The PDK used here is ASAP7 with modified .lib files: the timing, capacitance and power values were changed, while the .lef, .gds and wire RC files are unchanged. All results below are for the modified .lib, and differ from what the original PDK gives.

--- src/rtl/wimax_deinterleaver_pkg.sv ---
// Shared constants, block type and reference vectors for the WiMax QPSK deinterleaver.
package wimax_deinterleaver_pkg;

  localparam int unsigned NCBPS = 192;
  localparam int unsigned D     = 16;
  localparam int unsigned NCOL  = NCBPS / D;

  typedef logic [NCBPS-1:0] block_t;

  // Applied and compared MSB (index 191) first: bit 191 is j=0 / k=0.
  localparam block_t TV_IN  = 192'h4B047DFA42F2A5D5F61C021A5851E9A309A24FD58086BD1E;
  localparam block_t TV_OUT = 192'h2833E48D392026D5B6DC5E4AF47ADD29494B6C89151348CA;

endpackage

--- src/rtl/deint_rd_addr_gen.sv ---
// Read-address walk m_k = 12*(k mod 16) + floor(k/16), built from counters only.
module deint_rd_addr_gen
  import wimax_deinterleaver_pkg::*;
(
  input  logic       clk_100mhz,
  input  logic       reset,
  input  logic       advance,
  output logic [7:0] rd_addr,
  output logic       first,
  output logic       last
);

  localparam logic [3:0] ROW_LAST = 4'(D - 1);
  localparam logic [3:0] COL_LAST = 4'(NCOL - 1);
  localparam logic [7:0] STRIDE   = 8'(NCOL);

  logic [3:0] row;
  logic [3:0] col;

  always_ff @(posedge clk_100mhz) begin
    if (reset) begin
      row     <= '0;
      col     <= '0;
      rd_addr <= '0;
    end else if (advance) begin
      if (row == ROW_LAST) begin
        row <= '0;
        if (col == COL_LAST) begin
          col     <= '0;
          rd_addr <= '0;
        end else begin
          col     <= col + 4'd1;
          rd_addr <= {4'd0, col + 4'd1};
        end
      end else begin
        row     <= row + 4'd1;
        rd_addr <= rd_addr + STRIDE;
      end
    end
  end

  assign first = (row == 4'd0) && (col == 4'd0);
  assign last  = (row == ROW_LAST) && (col == COL_LAST);

endmodule

--- src/rtl/wimax_deinterleaver.sv ---
// Ping-pong buffered deinterleaver: one bank fills in received order while the other drains
// in original coded order through a single output register.
module wimax_deinterleaver
  import wimax_deinterleaver_pkg::*;
(
  input  logic clk_100mhz,
  input  logic reset,
  input  logic data_in,
  input  logic valid_in,
  output logic ready_out,
  output logic data_out,
  output logic valid_out,
  input  logic ready_in,
  output logic block_start_out
);

  localparam logic [7:0] LAST_ADDR = 8'(NCBPS - 1);

  block_t     bank [2];
  logic [1:0] bank_full;
  logic       wr_sel;
  logic       rd_sel;
  logic [7:0] wr_cnt;
  logic [7:0] rd_addr;
  logic       rd_first;
  logic       rd_last;
  logic       wr_fire;
  logic       rd_load;

  assign ready_out = !reset && !bank_full[wr_sel];
  assign wr_fire   = valid_in && ready_out;
  assign rd_load   = bank_full[rd_sel] && (!valid_out || ready_in);

  deint_rd_addr_gen u_rd_addr_gen (
    .clk_100mhz (clk_100mhz),
    .reset      (reset),
    .advance    (rd_load),
    .rd_addr    (rd_addr),
    .first      (rd_first),
    .last       (rd_last)
  );

  // Bank storage needs no reset; the full flags gate every read.
  always_ff @(posedge clk_100mhz) begin
    if (wr_fire) begin
      bank[wr_sel][wr_cnt] <= data_in;
    end
  end

  always_ff @(posedge clk_100mhz) begin
    if (reset) begin
      bank_full       <= 2'b00;
      wr_sel          <= 1'b0;
      rd_sel          <= 1'b0;
      wr_cnt          <= '0;
      data_out        <= 1'b0;
      valid_out       <= 1'b0;
      block_start_out <= 1'b0;
    end else begin
      if (wr_fire) begin
        if (wr_cnt == LAST_ADDR) begin
          wr_cnt            <= '0;
          bank_full[wr_sel] <= 1'b1;
          wr_sel            <= ~wr_sel;
        end else begin
          wr_cnt <= wr_cnt + 8'd1;
        end
      end
      // Write targets an empty bank and read a full one, so these never touch the same flag.
      if (rd_load) begin
        data_out        <= bank[rd_sel][rd_addr];
        valid_out       <= 1'b1;
        block_start_out <= rd_first;
        if (rd_last) begin
          bank_full[rd_sel] <= 1'b0;
          rd_sel            <= ~rd_sel;
        end
      end else if (ready_in) begin
        valid_out       <= 1'b0;
        block_start_out <= 1'b0;
      end
    end
  end

endmodule
--- config.mk ---
export PLATFORM = asap7
export DESIGN_NAME = wimax_deinterleaver
export DESIGN_NICKNAME = d
export VERILOG_FILES = /design/src/rtl/wimax_deinterleaver_pkg.sv /design/src/rtl/deint_rd_addr_gen.sv /design/src/rtl/wimax_deinterleaver.sv
export SDC_FILE = /design/constraint.sdc
export NUM_CORES = 1
export LEC_CHECK = 0
export BUFFER_PORTS_ARGS = -buffer_cell BUFx2_ASAP7_75t_R
export CAP_MARGIN = 20
export CORE_UTILIZATION = 45
export CORNER = TC
export DETAILED_ROUTE_END_ITERATION = 10
export HOLD_SLACK_MARGIN = 6.0
export PLACE_DENSITY = 0.61
export SLEW_MARGIN = 20
export SYNTH_ARGS = -nofsm -noshare
export SYNTH_HDL_FRONTEND = slang
export SYNTH_SLANG_ARGS = --single-unit
export TC_NLDM_LIB_FILES = /design/modified/asap7sc7p5t_AO_RVT_TT_nldm_211120.lib /design/modified/asap7sc7p5t_INVBUF_RVT_TT_nldm_220122.lib /design/modified/asap7sc7p5t_OA_RVT_TT_nldm_211120.lib /design/modified/asap7sc7p5t_SIMPLE_RVT_TT_nldm_211120.lib /design/modified/asap7sc7p5t_SEQ_RVT_TT_nldm_220123.lib
--- constraint.sdc ---
# times in ps, capacitances in fF
create_clock -name clk_100mhz -period 670 [get_ports clk_100mhz]
set_clock_uncertainty 5 [all_clocks]
set_input_delay 100.5 -clock clk_100mhz [delete_from_list [all_inputs] [get_ports clk_100mhz]]
set_output_delay 100.5 -clock clk_100mhz [all_outputs]
set_load 0.5 [all_outputs]
--- asap7_excerpts/config.mk ---
# Excerpt of asap7/config.mk
# The design's config.mk overrides what is set with ?=.
export DONT_USE_CELLS          = *x1p*_ASAP7* *xp*_ASAP7*
export DONT_USE_CELLS          += SDF* ICG*
export IO_PLACER_H             ?= M4
export IO_PLACER_V             ?= M5
export MIN_ROUTING_LAYER       ?= M2
export MIN_CLK_ROUTING_LAYER   ?= M4
export MAX_ROUTING_LAYER       ?= M7
--- asap7_excerpts/tech.lef ---
# Excerpt of asap7/lef/asap7_tech_1x_201209.lef
LAYER M2
  TYPE ROUTING ;
  DIRECTION HORIZONTAL ;
  WIDTH 0.018 ;
  PITCH 0.045 0.036 ;
END M2
LAYER M3
  TYPE ROUTING ;
  DIRECTION VERTICAL ;
  PITCH 0.036 ;
  WIDTH 0.018 ;
END M3
LAYER M4
  TYPE ROUTING ;
  DIRECTION HORIZONTAL ;
  PITCH 0.048 ;
  WIDTH 0.024 ;
END M4
LAYER M5
  TYPE ROUTING ;
  DIRECTION VERTICAL ;
  PITCH 0.048 ;
  WIDTH 0.024 ;
END M5
LAYER M6
  TYPE ROUTING ;
  DIRECTION HORIZONTAL ;
  PITCH 0.064 ;
  WIDTH 0.032 ;
END M6
LAYER M7
  TYPE ROUTING ;
  DIRECTION VERTICAL ;
  PITCH 0.064 ;
  WIDTH 0.032 ;
  TYPE ROUTING ;
  DIRECTION VERTICAL ;
END M7
# Excerpt of asap7/lef/asap7sc7p5t_28_R_1x_220121a.lef
SITE asap7sc7p5t
  CLASS CORE ;
  SIZE 0.054 BY 0.270 ;
END asap7sc7p5t
--- asap7_excerpts/setRC.tcl ---
# Excerpt of asap7/setRC.tcl
# kohm/um and fF/um, for estimates until the routed wires are extracted.
set_layer_rc -layer M2 -resistance 4.62311E-02 -capacitance 1.84542E-01
set_layer_rc -layer M3 -resistance 3.63251E-02 -capacitance 1.53955E-01
set_layer_rc -layer M4 -resistance 2.03083E-02 -capacitance 1.89434E-01
set_layer_rc -layer M5 -resistance 1.93005E-02 -capacitance 1.71593E-01
set_layer_rc -layer M6 -resistance 1.18619E-02 -capacitance 1.76146E-01
set_layer_rc -layer M7 -resistance 1.25311E-02 -capacitance 1.47030E-01
set_wire_rc -signal -resistance 3.23151E-02 -capacitance 1.73323E-01
set_wire_rc -clock -resistance 5.13971E-02 -capacitance 1.44549E-01
--- asap7_excerpts/modified/cells.lib ---
/* modified .lib: these are not the original PDK's values */
/* Excerpt of the modified library that the flow read. Cells: for some kinds of gate, the type with
   the most instances after synthesis (run 1). Some cells of the worst setup path after synthesis
   (run 1) are included. Some of that path's arcs have their delay table, with only the index points
   near the path's slews and loads. The other tables are samples, cut to their first index points.
   All files have the units and conditions of the first. Everything else is left out. */
/* /design/modified/asap7sc7p5t_AO_RVT_TT_nldm_211120.lib (modified) */
library (asap7sc7p5t_AO_RVT_TT_nldm_211120) {
  delay_model : table_lookup;
  capacitive_load_unit (1,ff);
  leakage_power_unit : "1pW";
  time_unit : "1ps";
  voltage_unit : "1V";
  nom_voltage : 0.7;
  lu_table_template (delay_template_7x7_x1) {
    variable_1 : input_net_transition;
    variable_2 : total_output_net_capacitance;
  }
  power_lut_template (power_template_7x7_x1) {
    variable_1 : input_transition_time;
    variable_2 : total_output_net_capacitance;
  }
  cell (AOI21x1_ASAP7_75t_R) {
    area : 0.11664;
    leakage_power () {
      value : 236.144;
    }
    pin (Y) {
      direction : output;
      function : "(!A1 * !B) + (!A2 * !B)";
      timing () {
        related_pin : "A1";
        timing_sense : negative_unate;
        timing_type : combinational;
        cell_rise (delay_template_7x7_x1) {
          index_1 ("5, 10");
          index_2 ("0.36, 0.72, 1.44");
          values ( \
            "15.2144, 18.0597, 23.5268", \
            "17.5367, 20.355, 25.8549" \
          );
        }
      }
      internal_power () {
        related_pin : "B";
        when : "(!A1 * !A2)";
        rise_power (power_template_7x7_x1) {
          index_1 ("5, 10, 20");
          index_2 ("0.36, 0.72");
          values ( \
            "0.180096, 0.182899", \
            "0.176018, 0.179503", \
            "0.175832, 0.175788" \
          );
        }
      }
    }
    pin (A1) {
      direction : input;
      capacitance : 1.09027;
      rise_capacitance : 1.07685;
      fall_capacitance : 1.09027;
    }
    pin (A2) {
      direction : input;
      capacitance : 0.944023;
      rise_capacitance : 0.944023;
      fall_capacitance : 0.943216;
    }
    pin (B) {
      direction : input;
      capacitance : 1.11168;
      rise_capacitance : 1.11168;
      fall_capacitance : 1.10975;
    }
  }
}
/* /design/modified/asap7sc7p5t_INVBUF_RVT_TT_nldm_220122.lib (modified) */
library (asap7sc7p5t_INVBUF_RVT_TT_nldm_211120) {
  lu_table_template (delay_template_7x7_x1) {
    variable_1 : input_net_transition;
    variable_2 : total_output_net_capacitance;
  }
  cell (BUFx2_ASAP7_75t_R) {
    area : 0.0729;
    leakage_power () {
      value : 121.419;
    }
    pin (Y) {
      direction : output;
      function : "A";
      timing () {
        related_pin : "A";
        timing_sense : positive_unate;
        timing_type : combinational;
        cell_rise (delay_template_7x7_x1) {
          index_1 ("10, 20, 40");
          index_2 ("1.44, 2.88, 5.76, 11.52");
          values ( \
            "21.2108, 24.8901, 31.7866, 44.675", \
            "24.8726, 28.5768, 35.3193, 48.2047", \
            "30.9446, 34.7648, 41.5776, 54.5181" \
          );
        }
      }
    }
    pin (A) {
      direction : input;
      capacitance : 0.502222;
      rise_capacitance : 0.502222;
      fall_capacitance : 0.502176;
    }
  }
  cell (INVx1_ASAP7_75t_R) {
    area : 0.04374;
    leakage_power () {
      value : 67.018;
    }
    pin (Y) {
      direction : output;
      function : "!A";
      timing () {
        related_pin : "A";
        timing_sense : negative_unate;
        timing_type : combinational;
        cell_rise (delay_template_7x7_x1) {
          index_1 ("20, 40");
          index_2 ("2.88, 5.76");
          values ( \
            "34.075, 52.2566", \
            "45.4601, 64.3387" \
          );
        }
      }
    }
    pin (A) {
      direction : input;
      capacitance : 0.43395;
      rise_capacitance : 0.43395;
      fall_capacitance : 0.433753;
    }
  }
}
/* /design/modified/asap7sc7p5t_OA_RVT_TT_nldm_211120.lib (modified) */
library (asap7sc7p5t_OA_RVT_TT_nldm_211120) {
  lu_table_template (delay_template_7x7_x1) {
    variable_1 : input_net_transition;
    variable_2 : total_output_net_capacitance;
  }
  cell (OA211x2_ASAP7_75t_R) {
    area : 0.11664;
    leakage_power () {
      value : 167.953;
    }
    pin (Y) {
      direction : output;
      function : "(A1 * B * C) + (A2 * B * C)";
      timing () {
        related_pin : "A1";
        timing_sense : positive_unate;
        timing_type : combinational;
        cell_rise (delay_template_7x7_x1) {
          index_1 ("5, 10");
          index_2 ("1.44, 2.88, 5.76");
          values ( \
            "28.1331, 32.6104, 40.0856", \
            "29.64, 34.1228, 41.5892" \
          );
        }
      }
    }
    pin (A1) {
      direction : input;
      capacitance : 0.331903;
      rise_capacitance : 0.328524;
      fall_capacitance : 0.331903;
    }
    pin (A2) {
      direction : input;
      capacitance : 0.351497;
      rise_capacitance : 0.351323;
      fall_capacitance : 0.351497;
    }
    pin (B) {
      direction : input;
      capacitance : 0.267792;
      rise_capacitance : 0.267792;
      fall_capacitance : 0.263533;
    }
    pin (C) {
      direction : input;
      capacitance : 0.275029;
      rise_capacitance : 0.275029;
      fall_capacitance : 0.269182;
    }
  }
}
/* /design/modified/asap7sc7p5t_SIMPLE_RVT_TT_nldm_211120.lib (modified) */
library (asap7sc7p5t_SIMPLE_RVT_TT_nldm_211120) {
  lu_table_template (delay_template_7x7_x1) {
    variable_1 : input_net_transition;
    variable_2 : total_output_net_capacitance;
  }
  power_lut_template (power_template_7x7_x1) {
    variable_1 : input_transition_time;
    variable_2 : total_output_net_capacitance;
  }
  cell (AND3x1_ASAP7_75t_R) {
    area : 0.08748;
    leakage_power () {
      value : 110.836;
    }
    pin (Y) {
      direction : output;
      function : "(A * B * C)";
      timing () {
        related_pin : "C";
        timing_sense : positive_unate;
        timing_type : combinational;
        cell_rise (delay_template_7x7_x1) {
          index_1 ("10, 20, 40, 80");
          index_2 ("2.88, 5.76");
          values ( \
            "56.56, 75.9354", \
            "59.3906, 78.7558", \
            "64.4587, 83.9175", \
            "72.0788, 91.9341" \
          );
        }
      }
      internal_power () {
        related_pin : "C";
        rise_power (power_template_7x7_x1) {
          index_1 ("5, 10, 20");
          index_2 ("0.72, 1.44");
          values ( \
            "0.0826888, 0.0862958", \
            "0.0799697, 0.0834114", \
            "0.075961, 0.0790836" \
          );
        }
      }
    }
    pin (A) {
      direction : input;
      capacitance : 0.548472;
      rise_capacitance : 0.547865;
      fall_capacitance : 0.548472;
    }
    pin (B) {
      direction : input;
      capacitance : 0.514304;
      rise_capacitance : 0.514304;
      fall_capacitance : 0.503224;
    }
    pin (C) {
      direction : input;
      capacitance : 0.51363;
      rise_capacitance : 0.51363;
      fall_capacitance : 0.501528;
    }
  }
  cell (NAND2x1_ASAP7_75t_R) {
    area : 0.08748;
    leakage_power () {
      value : 90.3231;
    }
    pin (Y) {
      direction : output;
      function : "(!A) + (!B)";
      timing () {
        related_pin : "A";
        timing_sense : negative_unate;
        timing_type : combinational;
        cell_rise (delay_template_7x7_x1) {
          index_1 ("5, 10, 20");
          index_2 ("0.72, 1.44");
          values ( \
            "11.2073, 14.4086", \
            "13.0599, 16.3663", \
            "17.0108, 20.2549" \
          );
        }
      }
    }
    pin (A) {
      direction : input;
      capacitance : 0.712932;
      rise_capacitance : 0.712932;
      fall_capacitance : 0.686859;
    }
    pin (B) {
      direction : input;
      capacitance : 0.713038;
      rise_capacitance : 0.711967;
      fall_capacitance : 0.713038;
    }
  }
  cell (NOR2x1_ASAP7_75t_R) {
    area : 0.08748;
    leakage_power () {
      value : 72.2153;
    }
    pin (Y) {
      direction : output;
      function : "(!A * !B)";
      timing () {
        related_pin : "A";
        timing_sense : negative_unate;
        timing_type : combinational;
        cell_rise (delay_template_7x7_x1) {
          index_1 ("5, 10, 20");
          index_2 ("0.72, 1.44");
          values ( \
            "11.6802, 15.211", \
            "13.5724, 17.1312", \
            "16.5768, 20.5368" \
          );
        }
      }
    }
    pin (A) {
      direction : input;
      capacitance : 0.841142;
      rise_capacitance : 0.809544;
      fall_capacitance : 0.841142;
    }
    pin (B) {
      direction : input;
      capacitance : 0.854431;
      rise_capacitance : 0.854431;
      fall_capacitance : 0.852356;
    }
  }
  cell (OR2x2_ASAP7_75t_R) {
    area : 0.08748;
    leakage_power () {
      value : 183.227;
    }
    pin (Y) {
      direction : output;
      function : "(A) + (B)";
      timing () {
        related_pin : "B";
        timing_sense : positive_unate;
        timing_type : combinational;
        cell_rise (delay_template_7x7_x1) {
          index_1 ("10, 20");
          index_2 ("1.44, 2.88");
          values ( \
            "28.5897, 33.6364", \
            "33.4812, 38.3949" \
          );
        }
      }
    }
    pin (A) {
      direction : input;
      capacitance : 0.445911;
      rise_capacitance : 0.436003;
      fall_capacitance : 0.445911;
    }
    pin (B) {
      direction : input;
      capacitance : 0.458272;
      rise_capacitance : 0.458272;
      fall_capacitance : 0.457212;
    }
  }
  cell (XOR2x2_ASAP7_75t_R) {
    area : 0.16038;
    leakage_power () {
      value : 370.907;
    }
    pin (Y) {
      direction : output;
      function : "(A * !B) + (!A * B)";
      timing () {
        related_pin : "A";
        timing_sense : positive_unate;
        timing_type : combinational;
        when : "!B";
        cell_rise (delay_template_7x7_x1) {
          index_1 ("5, 10, 20");
          index_2 ("1.44, 2.88");
          values ( \
            "36.2838, 42.4374", \
            "38.1839, 44.3332", \
            "41.7071, 47.8277" \
          );
        }
      }
    }
    pin (A) {
      direction : input;
      capacitance : 0.810337;
      rise_capacitance : 0.738449;
      fall_capacitance : 0.810337;
    }
    pin (B) {
      direction : input;
      capacitance : 0.855387;
      rise_capacitance : 0.855387;
      fall_capacitance : 0.848617;
    }
  }
}
/* /design/modified/asap7sc7p5t_SEQ_RVT_TT_nldm_220123.lib (modified) */
library (asap7sc7p5t_SEQ_RVT_TT_nldm_220123) {
  lu_table_template (delay_template_7x7) {
    variable_1 : input_net_transition;
    variable_2 : total_output_net_capacitance;
  }
  power_lut_template (passive_power_template_7x1) {
    variable_1 : input_transition_time;
  }
  cell (DFFHQNx1_ASAP7_75t_R) {
    area : 0.2916;
    leakage_power () {
      value : 358.39;
    }
    pin (QN) {
      direction : output;
      function : "IQN";
      timing () {
        related_pin : "CLK";
        timing_sense : non_unate;
        timing_type : rising_edge;
        cell_rise (delay_template_7x7) {
          index_1 ("5, 10");
          index_2 ("0.72, 1.44");
          values ( \
            "51.5742, 56.9344", \
            "53.4724, 58.8387" \
          );
        }
      }
    }
    pin (CLK) {
      direction : input;
      capacitance : 0.394031;
      rise_capacitance : 0.393808;
      fall_capacitance : 0.394031;
      internal_power () {
        when : "(!D * !QN)";
        fall_power (passive_power_template_7x1) {
          index_1 ("5, 10");
          values ( \
            "0.453331, 0.45062" \
          );
        }
      }
    }
    pin (D) {
      direction : input;
      capacitance : 0.463822;
      rise_capacitance : 0.463822;
      fall_capacitance : 0.461236;
    }
    ff (IQN,IQNN) {
      clocked_on : "CLK";
      next_state : "!D";
    }
  }
}
The following results are with the modified .lib, not the original.
Use of the excerpt's cells after synthesis (run 1)
- instances and area (library cell ; number ; total area (µm²)):
    DFFHQNx1 ; 416 ; 121.306
    AND3x1 ; 414 ; 36.217
    NAND2x1 ; 294 ; 25.719
    OR2x2 ; 266 ; 23.270
    AOI21x1 ; 256 ; 29.860
    BUFx2 ; 254 ; 18.517
    INVx1 ; 159 ; 6.955
    OA211x2 ; 148 ; 17.263
    NOR2x1 ; 20 ; 1.750
    XOR2x2 ; 4 ; 0.642
    other types (30) ; 484 ; 47.093
    total ; 2715 ; 328.589

Cell delays on the worst setup path before layout (run 1)
No wires, ideal clock.
- path type: in2reg
- arrival at the input port: 100.5 ps
- arcs (library cell ; timing arc ; edges ; input slew (ps) ; fanout ; load (fF) ; cell delay (ps)):
    BUFx2 ; A to Y ; fall to fall ; 0.0 ; 8 ; 5.48 ; 27.5
    INVx1 ; A to Y ; fall to rise ; 25.5 ; 7 ; 3.12 ; 38.7
    AND3x1 ; A to Y ; rise to rise ; 52.0 ; 1 ; 0.59 ; 52.9
    BUFx3 ; A to Y ; rise to rise ; 20.9 ; 8 ; 5.08 ; 29.4
    AND3x1 ; C to Y ; rise to rise ; 21.5 ; 8 ; 3.88 ; 66.5
    AND4x1 ; D to Y ; rise to rise ; 65.4 ; 1 ; 0.50 ; 58.8
    BUFx2 ; A to Y ; rise to rise ; 22.2 ; 5 ; 2.62 ; 28.6
    BUFx2 ; A to Y ; rise to rise ; 17.7 ; 10 ; 8.15 ; 39.9
    AND3x1 ; B to Y ; rise to rise ; 44.0 ; 1 ; 0.46 ; 48.3
    OR2x2 ; B to Y ; rise to rise ; 18.7 ; 1 ; 0.46 ; 29.5
- data arrival time: 520.5 ps
- required time: 642.8 ps
- setup slack: 122.3 ps

The following results are with the modified .lib, not the original.
==> results by group, run 1 <==
Clocking
  – CTS Buf Count: 24
  – H-tree depth: 1
  – Max clock buf depth: 3
  – Clock transition at path regs: 17 ps
  – Postcts setup bufs: 0
  – CTS tree: done
  – CTS sink count: 416
  – Cts hold-fix bufs: 0
  – Post_cts resized: 0
  – Clock Latency Late Sink: 107 ps
  – CTS root buffer: BUFx8

Synthesis
  – Synth cell types: 40
  – XOR/XNOR share of the synthesized area: 0.00342
  – Synth warn: 1
  – Flops & latches, synth: 416
  – Mapped Area: 329 um^2
  – Largest family of logic cells by synthesized area: simple AND/OR/NAND/NOR gates
  – Complex-gate fraction of the synthesized area: 0.224
  – Dominant synthesized flop cell: DFFHQNx1
  – Register area share after synthesis: 0.369
  – Simple-gate area share of the yosys netlist: 0.313
  – Fraction of registers with async set/reset: 0
  – Largest area contributor in the netlist: DFFHQNx1
  – Syn avg cell area: 0.121 um^2
  – Top cells by area, synth: DFFHQNx1, AND3x1, AOI21x1, NAND2x1, OR2x2
  – Post-synthesis adder-cell area fraction: 0
  – Synthesized net count: 2720
  – Post-Synthesis Cells: 2715
  – Top-area cell type share of the netlist area: 0.369

Critical path
  – Endpoint type of the worst setup path: flip-flop
  – Worst-path maximum fanout: 12
  – CP startpoint kind: flip-flop
  – Setup CP Type: flip-flop to flip-flop
  – R2R depth: 8
  – Arr. time, crit path: 713 ps
  – Required time worst endpoint: 761 ps

Timing
  – FMAX: 1610 MHz
  – Final Critical Period: 622 ps
  – Final Max Slew Viols: 0
  – Worst-margin pin slew: 317 ps
  – Fin crit share: 0.929
  – TNS Setup: 0 ps
  – Unrepaired setup endpoints after global routing: false
  – Worst slew margin: 0.00976
  – Final setup vio count: 0
  – Final Hold Violating Endpoints: 0

Hold path
  – WHS Path Cells: 2
  – Hold WC Path Type: primary input to flip-flop

Place
  – Dpl hpwl: 4420 um
  – Global placer's final weighted congestion: 0.564
  – Placed insts: 2763
  – Post-DP Area: 323 um^2
  – I/O Buffers: 8

Final layout
  – Filler cells: 3540
  – Multi-input logic area: 178 um^2
  – Commonest non-fill, non-tap cells in the layout: AND3x1, DFFHQNx1, NAND2x1
  – Fin nets: 2546
  – Sequential cell area: 121 um^2
  – Layout cell share with drive strength beyond 1: 0.265
  – Finished Layout Cells: 2806
  – N_diodes: 0
  – P&R area growth vs syn: 1.29%
  – Fin area: 333 um^2

Power and ir drop
  – Internal power: 886 uW
  – Psw: 266 uW
  – Static Leak: 472 nW
  – Sw frac: 0.231
  – Sequential share of power: 0.509
  – Clock share of power: 0.458
  – Gate power share: 0.033
  – Maximum VDD drop: 2.50 mV
  – Pwr Density: 3460 mW/mm^2

Detailed routing
  – Vias/cell: 8.15
  – ANT nets after route: 0
  – Vias: 22900
  – TritonRoute pass-1 iters: 4
  – Routed WL: 7410 um
  – Drc violations: 0
  – Routed length per instance: 2.64 um
  – Iter 0 DRT Violations: 517

Job
  – Max-cap violations: 0

Floorplan
  – Die area: 842 um^2
  – Cell Rows: 99
  – Initial Util: 0.456
  – Core area: 720 um^2
  – Die Span Y: 29.0 um
  – Die width: 29.0 um
  – IO Pins: 9

GRT
  – Largest net degree at the start of global routing: 109
  – Global-route wire length before repair: 11100 um
  – Global Route Usage Sum: 0.104
  – Vias in the first global route: 19700
  – Overflow after GRT: 0

Status
  – Outcome: completed
[path summary, 6_finish.rpt]
path                                  from                       end  slack [ps]
hold reg to reg               bank[1][191]              bank[1][191]          71
setup reg to reg  u_rd_addr_gen.rd_addr[0]                  data_out          48
hold / removal                       reset  u_rd_addr_gen.rd_addr[2]          14
setup / recovery  u_rd_addr_gen.rd_addr[0]                  data_out          48
[metal layers]
layer | vias to the layer above | GRT usage | routed length [um]
M7 | - | 0 | 0
M6 | 0 | 0 | 0
M5 | 0 | 0.0100 | 92
M4 | 70 | 0.0145 | 588
M3 | 1103 | 0.213 | 3650
M2 | 12900 | 0.264 | 3080
M1 | 8799 | - | -
[critical path, cell delays in order, from the launching register on]
cell and delay, ps:
DFFHQNx2 96, AND2x2 93, AO33x2 119, OR3x1 45, AO222x2 87, OR4x1 57, OA211x2 42, OA211x2 34
OA21x2 26
[power by group through the flow]
stage	sequential (mW)	clock (mW)	combinational [mW]
4_1_cts	0.587	0.531	0.0382
2_1_floorplan	0.606	0	0.0351
3_3_place_gp	0.607	0	0.0380
3_5_place_dp	0.607	0	0.0381
6_report	0.586	0.528	0.0382
5_1_grt	0.585	0.551	0.0403
[flip-flops by register name, summed over array words and instances, names as in the netlist, named ones only]
| name | flops |
|---|---|
| u_rd_addr_gen.row | 4 |
| block_start_out | 1 |
| bank_full | 2 |
| bank | 384 |
| rd_sel | 1 |
| u_rd_addr_gen.rd_addr | 8 |
| u_rd_addr_gen.col | 4 |
| data_out | 1 |
| valid_out | 1 |
| wr_cnt | 8 |
| wr_sel | 1 |
[cell families (layout without fill, tap and decap cells)]
logic type,count (synthesis),after routing
xor+xnor,7,7
simple gates,1168,1168
compound gates,672,672
flops,416,416
buf+inv,452,295
[Yosys cell counts (7+ instances only)]
| cell | n |
|---|---|
| AND2x2 | 91 |
| OA211x2 | 148 |
| BUFx2 | 254 |
| OR4x1 | 25 |
| AOI211x1 | 7 |
| AND4x1 | 9 |
| OA21x2 | 19 |
| AO33x2 | 9 |
| DFFHQNx1 | 416 |
| NOR2x1 | 20 |
| INVx1 | 159 |
| NAND2x1 | 294 |
| AO21x1 | 202 |
| OR3x1 | 40 |
| BUFx3 | 21 |
| AND3x1 | 414 |
| OAI21x1 | 7 |
| OR2x2 | 266 |
| AOI21x1 | 256 |
[through the flow]
step,utilization,hold WS (ps),worst slack [ps],total power [mW]
after floorplan,-,74.4,122,0.641
after global placement,0.448,71.1,62.4,0.645
after detailed placement,0.448,69.9,52.2,0.645
after CTS,0.462,6.88,49.7,1.16
after global routing,0.462,8.22,37.0,1.18
final,0.462,14.4,47.8,1.15
[area by class of cell]
| cell class | count | area share |
|---|---|---|
| Multi-Input combinational cell | 1847 | 0.534 |
| Sequential cell | 416 | 0.365 |
| Timing Repair Buffer | 90 | 0.0286 |
| Clock buffer | 33 | 0.0274 |
| Inverter | 162 | 0.0219 |
| Tap cell | 248 | 0.0217 |
| Clock inverter | 10 | 0.00206 |
Note: power is estimated with default switching activity, not from simulation.
==> inputs of run 2 (changes only) <==
--- a/config.mk
+++ b/config.mk
@@ -7,12 +7,12 @@
 export LEC_CHECK = 0
 export BUFFER_PORTS_ARGS = -buffer_cell BUFx2_ASAP7_75t_R
 export CAP_MARGIN = 20
-export CORE_UTILIZATION = 45
+export CORE_UTILIZATION = 40
 export CORNER = TC
 export DETAILED_ROUTE_END_ITERATION = 10
 export HOLD_SLACK_MARGIN = 6.0
-export PLACE_DENSITY = 0.61
-export SLEW_MARGIN = 20
+export PLACE_DENSITY = 0.66
+export SLEW_MARGIN = 40
 export SYNTH_ARGS = -nofsm -noshare
 export SYNTH_HDL_FRONTEND = slang
 export SYNTH_SLANG_ARGS = --single-unit
The following results are with the modified .lib, not the original.
==> run 2 against run 1 <==
Utilization is 4.6 points lower. Sequential share of layout area decreased by 0.52 points. Setup slack better by 17 ps. Die area is 12% higher. Register-to-register slack improved by 17 ps. Critical endpoint unchanged. Highest routed layer is now M7.
==> results by group, run 2 (same netlist as run 1, synthesis figures left out) <==
Clocking
  – CTS Buf Count: 24
  – Postcts setup bufs: 0
  – Post_cts resized: 0
  – CTS tree: done
  – H-tree depth: 1
  – Clock Latency Late Sink: 107 ps
  – CTS sink count: 416
  – CTS root buffer: BUFx8
  – Clock transition at path regs: 18 ps
  – Max clock buf depth: 3
  – Cts hold-fix bufs: 0

Timing
  – Final setup vio count: 0
  – Worst hold margin: 15.4 ps
  – Final Max Slew Viols: 0
  – FMAX: 1650 MHz
  – Unrepaired setup endpoints after global routing: false
  – Worst slew margin: 0.353
  – Final Critical Period: 605 ps
  – Worst-margin pin slew: 207 ps
  – Fin crit share: 0.903
  – TNS Setup: 0 ps
  – Final Hold Violating Endpoints: 0

Detailed routing
  – TritonRoute pass-1 iters: 5
  – Vias: 22900
  – Routed WL: 7320 um
  – Routed length per instance: 2.58 um
  – Drc violations: 0
  – Vias/cell: 8.09
  – Iter 0 DRT Violations: 601
  – ANT nets after route: 0

Floorplan
  – IO Pins: 9
  – Die area: 940 um^2
  – Die Span Y: 30.7 um
  – Initial Util: 0.405
  – Die width: 30.7 um
  – Core area: 811 um^2
  – Cell Rows: 105

Final layout
  – Filler cells: 3793
  – Commonest non-fill, non-tap cells in the layout: AND3x1, DFFHQNx1, NAND2x1
  – N_diodes: 0
  – Layout cell share with drive strength beyond 1: 0.271
  – Fin nets: 2561
  – Max reg flops: 384
  – Largest registers: bank x384, u_rd_addr_gen.rd_addr x8, wr_cnt x8
  – P&R area growth vs syn: 2.74%
  – Top reg by flops: bank

Critical path
  – CP max stage cell: AO33x2
  – Required time worst endpoint: 765 ps
  – Worst Path Buf+Inv: 1
  – Setup CP Type: flip-flop to flip-flop
  – Delay-heaviest family, CP: compound AO/OA/AOI/OAI gates
  – Critical path depth: 9
  – Ordered list of cells on the worst path: INVx3, AND2x2, AO33x2, OR3x1, AO222x2, OR4x1, OA211x2, OA211x2, OA21x2
  – Endpoint type of the worst setup path: flip-flop
  – Max stage delay on crit path: 118 ps
  – Worst-path maximum fanout: 14
  – Arr. time, crit path: 700 ps
  – R2R depth: 9
  – Cell mode on critical path: OA211x2
  – CP startpoint kind: flip-flop

Place
  – I/O Buffers: 8
  – Global placer's final weighted congestion: 0.576
  – Dpl hpwl: 4500 um

GRT
  – Overflow after GRT: 0
  – Global Route Usage Sum: 0.0917
  – Vias in the first global route: 20100
  – Global-route wire length before repair: 11100 um
  – Largest net degree at the start of global routing: 118

Hold path
  – Hold WC Path Type: primary input to flip-flop
  – WHS Path Cells: 2

Status
  – Outcome: completed

Power and ir drop
  – Static Leak: 482 nW
  – Pwr Density: 3430 mW/mm^2
  – Maximum VDD drop: 1.93 mV

Job
  – Max-cap violations: 0
==> run 2: cell count changes in the layout (fill, tap and decap cells not counted), sizes merged <==
cell | before | now
BUF | 123 | 138
CKINVDC | 0 | 1
==> run 2: power breakdown <==
| part | internal [mW] | leakage [nW] | switching [mW] | total, mW |
|---|---|---|---|---|
| Clock | 0.292 | 14.1 | 0.240 | 0.532 |
| Sequential | 0.583 | 139 | 0.00271 | 0.586 |
| Combinational | 0.0126 | 329 | 0.0270 | 0.0399 |
==> run 2: final timing paths <==
kind | startpoint | to | slack (ps)
setup / recovery | u_rd_addr_gen.rd_addr[1] | data_out | 65
hold / removal | reset | u_rd_addr_gen.rd_addr[2] | 15
setup reg to reg | u_rd_addr_gen.rd_addr[1] | data_out | 65
hold reg to reg | bank[1][191] | bank[1][191] | 66
==> run 2: through the flow <==
stage | cells | setup WS, ps | utilization | total power, mW | area (um^2)
after global routing | 2837 | 55.3 | 0.416 | 1.18 | 338
after global placement | 2774 | 72.5 | 0.398 | 0.644 | 323
final | 2837 | 64.9 | 0.416 | 1.16 | 338
after detailed placement | 2778 | 68.3 | 0.398 | 0.645 | 323
after CTS | 2822 | 68.9 | 0.411 | 1.16 | 333
after floorplan | 2715 | 122 | - | 0.641 | 329
==> run 2: final cells by class <==
type,instances,area (um^2),area share
multi-input cells,1847,178,0.526
flip-flops and latches,416,121,0.359
repair buffers,105,13.4,0.0398
clock buffers,33,9.07,0.0269
well taps,263,7.67,0.0227
inverters,162,7.29,0.0216
clock inverters,11,1.18,0.00350
==> run 2: worst reg2reg max path, stage by stage, from the launching register on <==
cell and delay (ps):
DFFHQNx1 89, INVx3 21, AND2x2 76, AO33x2 119, OR3x1 47, AO222x2 82
OR4x1 56, OA211x2 43, OA211x2 34, OA21x2 26
==> run 2: layer usage <==
layer  GRT usage  wire length [um]  share of wire  vias up
M7      0.000297                 3        0.00041        -
M4        0.0137               691          0.094       73
M3         0.195              3670           0.50     1225
M1             -                 -              -     8830
M5       0.00934                78          0.011        3
M2         0.224              2880           0.39    12800
M6             0                 0              0        2
==> inputs of run 3 (changes only) <==
--- a/config.mk
+++ b/config.mk
@@ -5,13 +5,15 @@
 export SDC_FILE = /design/constraint.sdc
 export NUM_CORES = 1
 export LEC_CHECK = 0
-export BUFFER_PORTS_ARGS = -buffer_cell BUFx2_ASAP7_75t_R
 export CAP_MARGIN = 20
+export CELL_PAD_IN_SITES_DETAIL_PLACEMENT = 1
+export CELL_PAD_IN_SITES_GLOBAL_PLACEMENT = 2
 export CORE_UTILIZATION = 40
 export CORNER = TC
 export DETAILED_ROUTE_END_ITERATION = 10
+export DONT_BUFFER_PORTS = 1
 export HOLD_SLACK_MARGIN = 6.0
-export PLACE_DENSITY = 0.66
+export PLACE_DENSITY = 0.87
 export SLEW_MARGIN = 40
 export SYNTH_ARGS = -nofsm -noshare
 export SYNTH_HDL_FRONTEND = slang
The following results are with the modified .lib, not the original.
==> run 3 against run 2 <==
Final area about the same. First-iteration DRC count shrank 19%. Critical endpoint unchanged. Setup slack got worse by 23 ps. Global-route usage increased by 0.57 points. Largest power group unchanged. Sequential cell count stayed put.
==> results by group, run 3 (same netlist as run 1, synthesis figures left out) <==
Status
  – Outcome: completed

Hold path
  – Hold WC Path Type: primary input to flip-flop
  – WHS Path Cells: 2

Timing
  – Final Critical Period: 628 ps
  – Fin crit share: 0.938
  – Final Hold Violating Endpoints: 0
  – Worst slew margin: 0.391
  – Setup ws final: 41.8 ps
  – Unrepaired setup endpoints after global routing: false
  – Final setup vio count: 0
  – Final Max Slew Viols: 0
  – FMAX: 1590 MHz
  – TNS Setup: 0 ps
  – Worst-margin pin slew: 195 ps

Final layout
  – Layout cell share with drive strength beyond 1: 0.272
  – N_diodes: 0
  – Fin nets: 2567
  – P&R area growth vs syn: 2.76%
  – Commonest non-fill, non-tap cells in the layout: AND3x1, DFFHQNx1, NAND2x1
  – Top reg by flops: bank
  – Largest registers: bank x384, u_rd_addr_gen.rd_addr x8, wr_cnt x8
  – Max reg flops: 384

Critical path
  – Required time worst endpoint: 767 ps
  – R2R depth: 11
  – CP startpoint kind: flip-flop
  – Setup CP Type: flip-flop to flip-flop
  – Worst-path maximum fanout: 40
  – Arr. time, crit path: 725 ps
  – Endpoint type of the worst setup path: flip-flop

Power and ir drop
  – Total power: 1.17 mW
  – Pwr Density: 3460 mW/mm^2
  – Maximum VDD drop: 1.90 mV
  – Static Leak: 482 nW

Job
  – Max-cap violations: 0

Detailed routing
  – Drc violations: 0
  – Vias: 23000
  – M4 wire length: 597 um
  – Routed WL: 7760 um
  – WL M2: 3110 um
  – ANT nets after route: 0
  – TritonRoute pass-1 iters: 4
  – Wire length on M3: 3910 um
  – Routed length per instance: 2.73 um
  – Vias/cell: 8.09
  – Iter 0 DRT Violations: 486

Place
  – Dpl hpwl: 4900 um
  – Global placer's final weighted congestion: 0.565
  – I/O Buffers: 0
  – Setup Slack @ Placement: 55.0 ps

Floorplan
  – Die width: 30.7 um
  – Die area: 940 um^2
  – Cell Rows: 105
  – Die Span Y: 30.7 um
  – IO Pins: 9
  – Initial Util: 0.405
  – Core area: 811 um^2

Clocking
  – Postcts setup bufs: 0
  – CTS tree: done
  – CTS Buf Count: 24
  – Clock transition at path regs: 18 ps
  – CTS root buffer: BUFx8
  – Clock Latency Late Sink: 108 ps
  – CTS sink count: 416
  – Max clock buf depth: 3
  – H-tree depth: 1

GRT
  – Global-route wire length before repair: 11800 um
  – Vias in the first global route: 21400
  – Largest net degree at the start of global routing: 385
  – Overflow after GRT: 0
  – Global Route Usage Sum: 0.0974
## run 3: changes by cell type in the layout (fill, tap and decap cells not counted), sizes merged
cell and delta:
BUF +7, CKINVDC -1, INV -1
## run 3: cell type report
class | count | area, um^2
clock buffer | 34 | 9.39
clock inverter | 9 | 0.700
fill | 4886 | 474
inverter | 162 | 7.29
multi-input combinational | 1847 | 178
sequential | 416 | 121
tap | 263 | 7.67
timing repair buffer | 111 | 13.6
## run 3: final timing paths
check / startpoint / endpoint / slack [ps]
max reg2reg: flip-flop / data_out / 42
max: flip-flop / data_out / 42
min: reset / bank_full[0] / 13
min reg2reg: bank[1][191] / bank[1][191] / 66
## run 3: power breakdown
group          switching [mW]  internal, mW  total, mW
combinational          0.0269        0.0151     0.0424
clock                   0.240         0.300      0.541
sequential            0.00274         0.583      0.586
total                   0.270         0.898       1.17
## run 3: per-layer routing
layer,share of wire,vias up,GRT usage
M7,0,-,0
M6,0,0,0
M5,0.018,0,0.0147
M4,0.077,94,0.0144
M3,0.50,966,0.208
M2,0.40,13100,0.233
M1,-,8841,-
## run 3: critical path, stage by stage, from the launching register on
cell and delay, ps:
DFFHQNx3 106, BUFx6f 48, BUFx6f 45, BUFx6f 40, NAND2x1 12, OA211x2 41, OR4x1 63, AO222x2 86
AOI211x1 51, OR5x1 61, NAND3x1 13, OA21x2 27
## run 3: through the flow
step	utilization	hold slack, ps	std cells	cell area, um^2
3_5_place_dp	0.400	66.1	2786	324
6_report	0.416	12.6	2842	338
5_1_grt	0.416	7.76	2842	338
2_1_floorplan	-	74.4	2715	329
4_1_cts	0.412	6.82	2831	335
3_3_place_gp	0.398	66.6	2777	323
## run 3: what timing repair did
item,in CTS,in global routing
hold buffers,2,0
hold endpoints to repair,6,0
resized for setup,0,0
